[src/rtl/l2_req_scheduler.sv]
// l2_req_scheduler
//   Merges the L1 requesters onto one L2 request port and routes L2 read
//   responses back to the requester that issued them.
//   Each requester owns a 2-entry FIFO. A single output register feeds L2 and
//   is refilled round-robin from the non-empty FIFOs. Reads are counted per
//   requester so that no more than MAX_OUTST reads can be outstanding.
// Ports
//   clk, reset                 clock, asynchronous active-low reset
//   req_valid/rw/addr/data/id  per-requester request inputs (packed)
//   req_stall                  per-requester back-pressure
//   resp_valid/data/id         per-requester registered response outputs
//   l2_valid_o/rw_o/addr_o/data_o/id_o, l2_stall_i   request port to L2
//   l2_valid_i/data_i/id_i     read responses from L2
//   err_o                      sticky: response with no matching outstanding read
module l2_req_scheduler #(
  parameter int ADDR_WIDTH   = 32,
  parameter int LINE_WIDTH   = 256,
  parameter int MSHR_ID_BITS = 3,
  parameter int NUM_REQ      = 2,
  parameter int NUM_REQ_LOG  = 1,
  parameter int MAX_OUTST    = 4
) (
  input  logic                                clk,
  input  logic                                reset,
  input  logic [NUM_REQ-1:0]                  req_valid,
  input  logic [NUM_REQ-1:0]                  req_rw,
  input  logic [NUM_REQ*ADDR_WIDTH-1:0]       req_addr,
  input  logic [NUM_REQ*LINE_WIDTH-1:0]       req_data,
  input  logic [NUM_REQ*MSHR_ID_BITS-1:0]     req_id,
  output logic [NUM_REQ-1:0]                  req_stall,
  output logic [NUM_REQ-1:0]                  resp_valid,
  output logic [NUM_REQ*LINE_WIDTH-1:0]       resp_data,
  output logic [NUM_REQ*MSHR_ID_BITS-1:0]     resp_id,
  output logic                                l2_valid_o,
  output logic                                l2_rw_o,
  output logic [ADDR_WIDTH-1:0]               l2_addr_o,
  output logic [LINE_WIDTH-1:0]               l2_data_o,
  output logic [NUM_REQ_LOG+MSHR_ID_BITS-1:0] l2_id_o,
  input  logic                                l2_stall_i,
  input  logic                                l2_valid_i,
  input  logic [LINE_WIDTH-1:0]               l2_data_i,
  input  logic [NUM_REQ_LOG+MSHR_ID_BITS-1:0] l2_id_i,
  output logic                                err_o
);

  localparam int IDW = NUM_REQ_LOG + MSHR_ID_BITS;
  localparam int OW  = $clog2(MAX_OUTST + 1);

  logic                    fifo_rw_q   [NUM_REQ][2];
  logic [ADDR_WIDTH-1:0]   fifo_addr_q [NUM_REQ][2];
  logic [LINE_WIDTH-1:0]   fifo_data_q [NUM_REQ][2];
  logic [MSHR_ID_BITS-1:0] fifo_id_q   [NUM_REQ][2];
  logic                    wptr_q      [NUM_REQ];
  logic                    rptr_q      [NUM_REQ];
  logic [1:0]              cnt_q       [NUM_REQ];
  logic [OW-1:0]           outst_q     [NUM_REQ];

  logic                    l2_valid_q, l2_rw_q;
  logic [ADDR_WIDTH-1:0]   l2_addr_q;
  logic [LINE_WIDTH-1:0]   l2_data_q;
  logic [IDW-1:0]          l2_id_q;
  logic [NUM_REQ_LOG-1:0]  last_q;

  logic [NUM_REQ-1:0]              resp_valid_q;
  logic [NUM_REQ*LINE_WIDTH-1:0]   resp_data_q;
  logic [NUM_REQ*MSHR_ID_BITS-1:0] resp_id_q;
  logic                            err_q;

  logic [NUM_REQ-1:0]     nonempty, push, pop, rsp_hit;
  logic                   load, found, found_hi, found_lo, rsp_err;
  logic [NUM_REQ_LOG-1:0] win, win_hi, win_lo, rsp_k;

  // Stall depends only on registered FIFO occupancy and outstanding count.
  always_comb begin
    for (int i = 0; i < NUM_REQ; i++) begin
      nonempty[i]  = (cnt_q[i] != 2'd0);
      req_stall[i] = (cnt_q[i] == 2'd2) || (outst_q[i] == OW'(MAX_OUTST));
      push[i]      = req_valid[i] && !req_stall[i];
    end
  end

  // Round-robin: prefer the lowest index above last grant, otherwise wrap to
  // the lowest index at or below it. Descending scan keeps the lowest match.
  always_comb begin
    found_hi = 1'b0;
    found_lo = 1'b0;
    win_hi   = '0;
    win_lo   = '0;
    for (int j = NUM_REQ - 1; j >= 0; j--) begin
      if (nonempty[j] && (NUM_REQ_LOG'(j) > last_q)) begin
        found_hi = 1'b1;
        win_hi   = NUM_REQ_LOG'(j);
      end
      if (nonempty[j] && (NUM_REQ_LOG'(j) <= last_q)) begin
        found_lo = 1'b1;
        win_lo   = NUM_REQ_LOG'(j);
      end
    end
    found = found_hi || found_lo;
    win   = found_hi ? win_hi : win_lo;
    load  = !l2_valid_q || !l2_stall_i;
    for (int i = 0; i < NUM_REQ; i++) begin
      pop[i] = load && found && (win == NUM_REQ_LOG'(i));
    end
  end

  // A response is accepted only if its requester exists and has a read pending.
  always_comb begin
    rsp_k = l2_id_i[IDW-1 -: NUM_REQ_LOG];
    for (int i = 0; i < NUM_REQ; i++) begin
      rsp_hit[i] = l2_valid_i && (rsp_k == NUM_REQ_LOG'(i)) && (outst_q[i] != '0);
    end
    rsp_err = l2_valid_i && (rsp_hit == '0);
  end

  always_ff @(posedge clk) begin
    for (int i = 0; i < NUM_REQ; i++) begin
      if (push[i]) begin
        fifo_rw_q[i][wptr_q[i]]   <= req_rw[i];
        fifo_addr_q[i][wptr_q[i]] <= req_addr[i*ADDR_WIDTH +: ADDR_WIDTH];
        fifo_data_q[i][wptr_q[i]] <= req_data[i*LINE_WIDTH +: LINE_WIDTH];
        fifo_id_q[i][wptr_q[i]]   <= req_id[i*MSHR_ID_BITS +: MSHR_ID_BITS];
      end
    end
  end

  always_ff @(posedge clk or negedge reset) begin
    if (!reset) begin
      for (int i = 0; i < NUM_REQ; i++) begin
        wptr_q[i]  <= 1'b0;
        rptr_q[i]  <= 1'b0;
        cnt_q[i]   <= 2'd0;
        outst_q[i] <= '0;
      end
      resp_valid_q <= '0;
      resp_data_q  <= '0;
      resp_id_q    <= '0;
      err_q        <= 1'b0;
    end else begin
      for (int i = 0; i < NUM_REQ; i++) begin
        if (push[i]) wptr_q[i] <= !wptr_q[i];
        if (pop[i])  rptr_q[i] <= !rptr_q[i];
        case ({push[i], pop[i]})
          2'b10:   cnt_q[i] <= cnt_q[i] + 2'd1;
          2'b01:   cnt_q[i] <= cnt_q[i] - 2'd1;
          default: cnt_q[i] <= cnt_q[i];
        endcase
        case ({push[i] && !req_rw[i], rsp_hit[i]})
          2'b10:   outst_q[i] <= outst_q[i] + OW'(1);
          2'b01:   outst_q[i] <= outst_q[i] - OW'(1);
          default: outst_q[i] <= outst_q[i];
        endcase
        resp_valid_q[i] <= rsp_hit[i];
        if (rsp_hit[i]) begin
          resp_data_q[i*LINE_WIDTH +: LINE_WIDTH]     <= l2_data_i;
          resp_id_q[i*MSHR_ID_BITS +: MSHR_ID_BITS]   <= l2_id_i[MSHR_ID_BITS-1:0];
        end
      end
      if (rsp_err) err_q <= 1'b1;
    end
  end

  // Output register: refilled whenever empty or draining this cycle; when no
  // FIFO has an entry only the valid bit drops.
  always_ff @(posedge clk or negedge reset) begin
    if (!reset) begin
      l2_valid_q <= 1'b0;
      l2_rw_q    <= 1'b0;
      l2_addr_q  <= '0;
      l2_data_q  <= '0;
      l2_id_q    <= '0;
      last_q     <= NUM_REQ_LOG'(NUM_REQ - 1);
    end else if (load) begin
      l2_valid_q <= found;
      if (found) begin
        l2_rw_q   <= fifo_rw_q[win][rptr_q[win]];
        l2_addr_q <= fifo_addr_q[win][rptr_q[win]];
        l2_data_q <= fifo_data_q[win][rptr_q[win]];
        l2_id_q   <= {win, fifo_id_q[win][rptr_q[win]]};
        last_q    <= win;
      end
    end
  end

  assign l2_valid_o = l2_valid_q;
  assign l2_rw_o    = l2_rw_q;
  assign l2_addr_o  = l2_addr_q;
  assign l2_data_o  = l2_data_q;
  assign l2_id_o    = l2_id_q;
  assign resp_valid = resp_valid_q;
  assign resp_data  = resp_data_q;
  assign resp_id    = resp_id_q;
  assign err_o      = err_q;

endmodule

[config.mk]
export PLATFORM = ihp-sg13g2
export DESIGN_NAME = l2_req_scheduler
export DESIGN_NICKNAME = d
export VERILOG_FILES = /design/src/rtl/l2_req_scheduler.sv
export SDC_FILE = /design/constraint.sdc
export NUM_CORES = 2
export LEC_CHECK = 0
export ABC_AREA = 1
export BUFFER_PORTS_ARGS = -buffer_cell sg13g2_buf_4
export CAP_MARGIN = 5
export CORE_ASPECT_RATIO = 0.7
export CORE_MARGIN = 22
export CORE_UTILIZATION = 60
export CTS_CLUSTER_SIZE = 7
export DETAILED_ROUTE_END_ITERATION = 10
export PLACE_DENSITY = 0.94
export SYNTH_ARGS = -nofsm -noshare
export SYNTH_HDL_FRONTEND = slang
export SYNTH_SLANG_ARGS = --single-unit
[constraint.sdc]
create_clock -name clk -period 2.3 [get_ports clk]
set_input_delay 0.345 -clock clk [delete_from_list [all_inputs] [get_ports clk]]
set_output_delay 0.345 -clock clk [all_outputs]
set_load 0.05 [all_outputs]
**After elaboration in Yosys (flattened, before gate mapping)**

Memory sizes are Yosys's and may differ from the RTL's.
Index checks and enable logic that the tools add are counted.

- Memories: 4
- Output and inout bits: 817
- Register bits: 830
- Bits in writable memories: 1168
- Input bits: 850

Memory list:

| memory | depth | bits a word | rd ports | clocked after memory_dff | write ports | line | text |
|---|---|---|---|---|---|---|---|
| fifo_data_q | 2 | 512 | 1 | 0 | 2 | 51 | `logic [LINE_WIDTH-1:0] fifo_data_q [NUM_REQ][2];` |
| fifo_addr_q | 2 | 64 | 1 | 0 | 2 | 50 | `logic [ADDR_WIDTH-1:0] fifo_addr_q [NUM_REQ][2];` |
| fifo_id_q | 2 | 6 | 1 | 0 | 2 | 52 | `logic [MSHR_ID_BITS-1:0] fifo_id_q [NUM_REQ][2];` |
| fifo_rw_q | 2 | 2 | 1 | 0 | 2 | 49 | `logic fifo_rw_q [NUM_REQ][2];` |

- Reductions and logical operators: 40
- Multiplexer cells: 50
- Equal/unequal tests: 12
- Order comparisons: 8
- Bitwise gates (word level): 6
- Add/subtract/negate cells: 8

Operator list:

| kind | number |
|---|---|
| two-way mux 256 bit | 5 |
| two-way mux 512 bit | 2 |
| demux 256 bit (select 1 bit) | 2 |
| two-way mux 32 bit | 5 |
| two-way mux 64 bit | 2 |
| demux 32 bit (select 1 bit) | 2 |
| logical AND 1 bit | 16 |
| two-way mux 1 bit | 15 |
| two-way mux 3 bit | 5 |
| == test 2 bit, second input constant | 6 |
| two-way mux 6 bit | 2 |
| one-hot mux 3 bit (2 select lines) | 2 |
| nonzero test 2 bit | 6 |
| logical NOT 1 bit | 10 |
| == test 2 x 1 -> 1 bit, second input constant | 4 |
| greater-or-equal comparator 2 bit, second input constant | 4 |
| inverter 1 -> 2 bit | 4 |
| one-hot mux 2 bit (2 select lines) | 2 |
| adder 3 x 1 -> 3 bit, second input constant | 2 |
| demux 3 bit (select 1 bit) | 2 |
| == test 3 bit, second input constant | 2 |
| nonzero test 3 bit | 2 |
| subtractor 3 x 1 -> 3 bit, second input constant | 2 |
| adder 2 x 1 -> 2 bit, second input constant | 2 |
| other kinds (10) | 18 |

**Depth between registers and ports, before layout**

- Depth after elaboration: 13
- Depth in mapped cells: 12
- Depth with buffers taken out: 10

**Worst setup path after synthesis**

No wires, ideal clock.

- Path type: register -> register
- From: register cnt_q[2] in the netlist's numbering
- To: memory fifo_addr_q[0][32] in the netlist's numbering
- Period minus slack after synthesis: 1.240 ns
- Arrival time: 1.114 ns
- Cell stages (with the launch flop): 12
- Slack: 1.060 ns
- Buffers on the path: 5
- Cells stage by stage: dfrbpq_1 > inv_4 > nand2_1 > nand2_2 > nor2b_2 > buf_4 > nand2b_2 > buf_8 > buf_8 > buf_8 > buf_8 > o21ai_1

RTL lines:

| what | line | text |
|---|---|---|
| start: declaration | 55 | `logic [1:0] cnt_q [NUM_REQ];` |
| start signal: indexed assignment | 144 | `2'b10: cnt_q[i] <= cnt_q[i] + 2'd1;` |
| start signal: indexed assignment | 145 | `2'b01: cnt_q[i] <= cnt_q[i] - 2'd1;` |
| start signal: indexed assignment | 146 | `default: cnt_q[i] <= cnt_q[i];` |
| end: declaration | 50 |  |

**Final worst setup path**

- From: input l2_valid_i
- To: register resp_data_q[293] (netlist: resp_data[293])

- Longest elaborated chain between the ends: 2

RTL lines:

| what | line | text |
|---|---|---|
| start: declaration | 40 | `input logic l2_valid_i,` |
| logical AND 1 bit (2 in series) | 111 | `rsp_hit[i] = l2_valid_i && (rsp_k == NUM_REQ_LOG'(i)) && (outst_q[i] != '0);` |
| end signal: indexed assignment | 155 | `resp_data_q[i*LINE_WIDTH +: LINE_WIDTH] <= l2_data_i;` |
| end: declaration | 65 | `logic [NUM_REQ*LINE_WIDTH-1:0] resp_data_q;` |

Every way passes these cells.
A chain may end at the register's enable or synchronous reset.

==> out/qor.txt <==
Critical Path RT: 2.60 ns
Lkg Pwr: 5.52 uW
Top cell by count, worst path: buf_1
Simple-Gate Fraction of Synth Area: 11.3%
Worst Reg-to-Reg Cells: 10
Seq cells post-synth: 1998
Global Route Usage Sum: 28.6%
setup slack, reg-to-reg: 0.06 ns
DRT Metal2 WL: 283 mm
status: complete, but fails checks
Final Cell Area: 0.222 mm2
P_sw: 64700 uW
largest net degree at the start of global routing: 17
Setup violations, final: 1
final max-slew violation count: 0
chip height: 478 um
gr ovfl total: 0
max-fanout violation count: 2
Pre-Repair DR Iteration Count: 10
Core Region: 0.267 mm2
TritonCTS buffer count: 367
worst slew pin tran: 0.435 ns
nets: 14600
class of the worst hold path: primary input to flip-flop
routed via count: 112000
sequential fraction of the synthesis area: 60.7%
Starting Density: 60.4%
crit end category: flip-flop
gp weighted congestion: 0.688
MaxCap Viol Count: 0
post-route worst setup slack: -0.0310 ns
period utilization: 101%
maximum clock frequency: 429 MHz
WP data arrival: 2.63 ns
hold_sp: req_data[464]
Die Wd: 664 um
setup_tns: -0.0310 ns
Final HPWL DP: 420 mm
number of global-route vias before repair: 97300
mapped cell area: 0.161 mm2
syn avg cell area: 17.2 um2
TAP cells: 0
port bufs: 1666
Metal4 wire length: 211 mm
initial antenna violation count: 31
Crit Reg-Reg Startpoint: outst_q[0]$_DFFE_PN0P_
largest stage delay on the critical path: 0.36 ns
kind of critical path: primary input to flip-flop
Layout area overhead: 37.9%
Hold Path End: fifo_data_q[1][464]$_DFFE_PP_
Area after DPL: 0.193 mm2
hold depth: 3
unrepaired setup endpoints after global routing: no
# DRC: 0
critical path launch point type: primary input
WL final: 790 mm
Netlist cell types: 27
H-tree depth: 6
mux contribution to synthesized area: 0%
CP Max Fanout: 8
wire length of the first global-routing pass: 991 mm
Die Area: 0.317 mm2
Fin. Hold Viols: 0
VDD IR max: 19.7 mV
clock latency on the worst-skew pair: 0.48 ns
clk_skew: 0.0392 ns
Longest Clk Path Bufs: 4
main combinational cell family by area after synthesis: compound AO/OA/AOI/OAI gates
slew margin rel.: 82.7%
CTS Sinks: 1998
Internal Power: 108000 uW
Std-Cell Rows: 114
Via density: 8.09
Root Buffer: buf_16
Avg WL per Cell: 57.2 um
fin crit period: 2.33 ns
cell breakdown of the critical path: dlygate4sd3_1 > buf_4 > nand2_1 > a21oi_2 > buf_2 > buf_1 > buf_1 > buf_1 > nor2_1 > a21oi_1
Top delay family on crit path: buffers and inverters
fraction of layout cells with a size suffix above 1: 18.0%
Combinational Power Share: 32.7%
post-synthesis xor/xnor area fraction: 0.126%
clock transition at the registers of the reported paths: 0.03 ns
post-synthesis compound-gate area fraction: 16.7%
DR WL Metal3: 268 mm
Buf+Inv Stages, Crit Path: 6
initial drt markers: 19400
power share of the clock group: 23.1%
failing checks: fanout limit, setup timing
CP max-delay cell: dlygate4sd3_1
Yosys warnings: 1
TritonCTS clock tree: done
Fill cells: 6419
DRT antenna net count: 0
I/O Pins: 1667
power per cell area: 777 mW/mm2
switching share of power: 37.4%
Seq pwr share: 44.2%
Mapped Cells: 9371
Reg-to-Reg End: fifo_addr_q[1][2]$_DFFE_PP_
-- Yosys cell counts --
cell / count / area share (%)
a21oi_1: 610 / 3.4
and2_1: 2 / 0.011
nor2b_1: 1 / 0.0056
dfrbpq_1: 1998 / 61
xor2_1: 3 / 0.027
nand4_1: 2 / 0.013
nand3_1: 315 / 1.8
buf_16: 1 / 0.028
buf_2: 196 / 1.1
nor2_2: 5 / 0.034
buf_1: 58 / 0.26
tiehi: 1 / 0.0045
nand2_1: 1803 / 8.1
nand2_2: 10 / 0.067
a21oi_2: 221 / 2.0
nor2_1: 261 / 1.2
inv_4: 3 / 0.020
nand2b_2: 2 / 0.018
buf_4: 137 / 1.2
nor2b_2: 1 / 0.0079
xnor2_1: 11 / 0.099
inv_2: 4 / 0.018
a21o_1: 1 / 0.0079
inv_1: 1456 / 4.9
nand2b_1: 19 / 0.11
buf_8: 248 / 3.6
o21ai_1: 2002 / 11
-- layer usage --
| metal | GRT usage, % | up-vias | share of wire [%] |
|---|---|---|---|
| Metal5 | 1.87 | - | 3.5 |
| Metal4 | 16.4 | 2769 | 27 |
| Metal3 | 36.5 | 18200 | 34 |
| Metal2 | 63.8 | 51600 | 36 |
| Metal1 | - | 39200 | - |
-- through the flow --
| step | cells | hold slack, ns | power, uW | utilization [%] | setup WS [ns] |
|---|---|---|---|---|---|
| after floorplan | 10500 | 0.267 | 103000 | - | 1.06 |
| after global placement | 12700 | 0.277 | 115000 | 72.4 | 0.0627 |
| after detailed placement | 12700 | 0.281 | 118000 | 72.4 | 0.00928 |
| after CTS | 13700 | 0.000203 | 161000 | 82.9 | 0.152 |
| after global routing | 13800 | -0.0317 | 174000 | 83.3 | 0.0547 |
| final | 13800 | 0.117 | 173000 | 83.3 | -0.0310 |
-- flip-flops by register name (all words and copies together) (netlist names), 2 cells and up --
register     cells
fifo_id_q       12
outst_q          6
fifo_data_q   1024
l2_id_o          4
resp_id          6
cnt_q            4
resp_valid       2
wptr_q           2
resp_data      512
fifo_addr_q    128
l2_data_o      256
fifo_rw_q        4
l2_addr_o       32
rptr_q           2
-- cells in the final DEF (no fill, tap or decap), types with 27 or more instances in the layout --
master	synthesis	routed
inv_1	1456	1456
nand2_1	1803	1803
o21ai_1	2002	2002
nand3_1	315	315
tiehi	1	1168
buf_1	58	1004
buf_8	248	27
dfrbpq_1	1998	1998
nor2_1	261	261
a21oi_2	221	222
buf_16	1	403
buf_2	196	102
a21oi_1	610	609
buf_4	137	1701
dlygate4sd3_1	0	658
-- what timing repair did --
item	4_1_cts	5_1_grt
hold endpoints to repair	1060	61
hold buffers	610	48
endpoints found under the setup margin	0	4
setup buffers	0	4
resized for setup	0	1
-- cell families (layout without fill, tap and decap cells) --
group / Yosys count / after routing
DFF: 1998 / 1998
xor gates and xnor gates: 14 / 14
AOI/OAI and AO/OA: 2834 / 2834
buffers and inverters: 2103 / 5359
other: 1 / 1192
and+or+nand+nor: 2421 / 2421
-- power by group through the flow --
stage / sequential (uW) / combinational [uW] / clock, uW
final: 76500 / 56500 / 39900
after global routing: 76400 / 57200 / 40100
after CTS: 74100 / 49300 / 37400
after detailed placement: 73400 / 44900 / 0
after global placement: 72800 / 42500 / 0
after floorplan: 78800 / 23800 / 0
-- worst min-delay path, stage by stage --
cell and delay, ns:
buf_4 0.06, inv_1 0.04, o21ai_1 0.06
-- worst max path at each step --
stage	start	endpoint	slack, ns	cells after the start
2_1_floorplan	cnt_q[2]$_DFFE_PN0P_	fifo_addr_q[0][32]$_DFFE_PP_	1.06	11
3_3_place_gp	l2_valid_i	resp_data[417]$_DFFE_PN0P_	0.06	10
3_5_place_dp	l2_valid_i	resp_data[305]$_DFFE_PN0P_	0.009	9
4_1_cts	l2_valid_i	resp_data[394]$_DFFE_PN0P_	0.15	11
5_1_grt	outst_q[3]$_DFFE_PN0P_	fifo_data_q[0][357]$_DFFE_PP_	0.05	9
6_report	l2_valid_i	resp_data[293]$_DFFE_PN0P_	-0.03	10
-- area by class of cell --
| cell class | count | area (um2) | area share (%) |
|---|---|---|---|
| diodes | 24 | 131 | 0.0587 |
| clock buffers | 401 | 18200 | 8.18 |
| clock inverters | 1 | 10.9 | 0.00489 |
| inverters | 1463 | 7990 | 3.59 |
| multi-input cells | 5269 | 45400 | 20.4 |
| flip-flops and latches | 1998 | 97900 | 44.0 |
| tie cells | 1168 | 8480 | 3.81 |
| repair buffers | 3494 | 44400 | 19.9 |
Note: power is estimated with default switching activity, not from simulation.
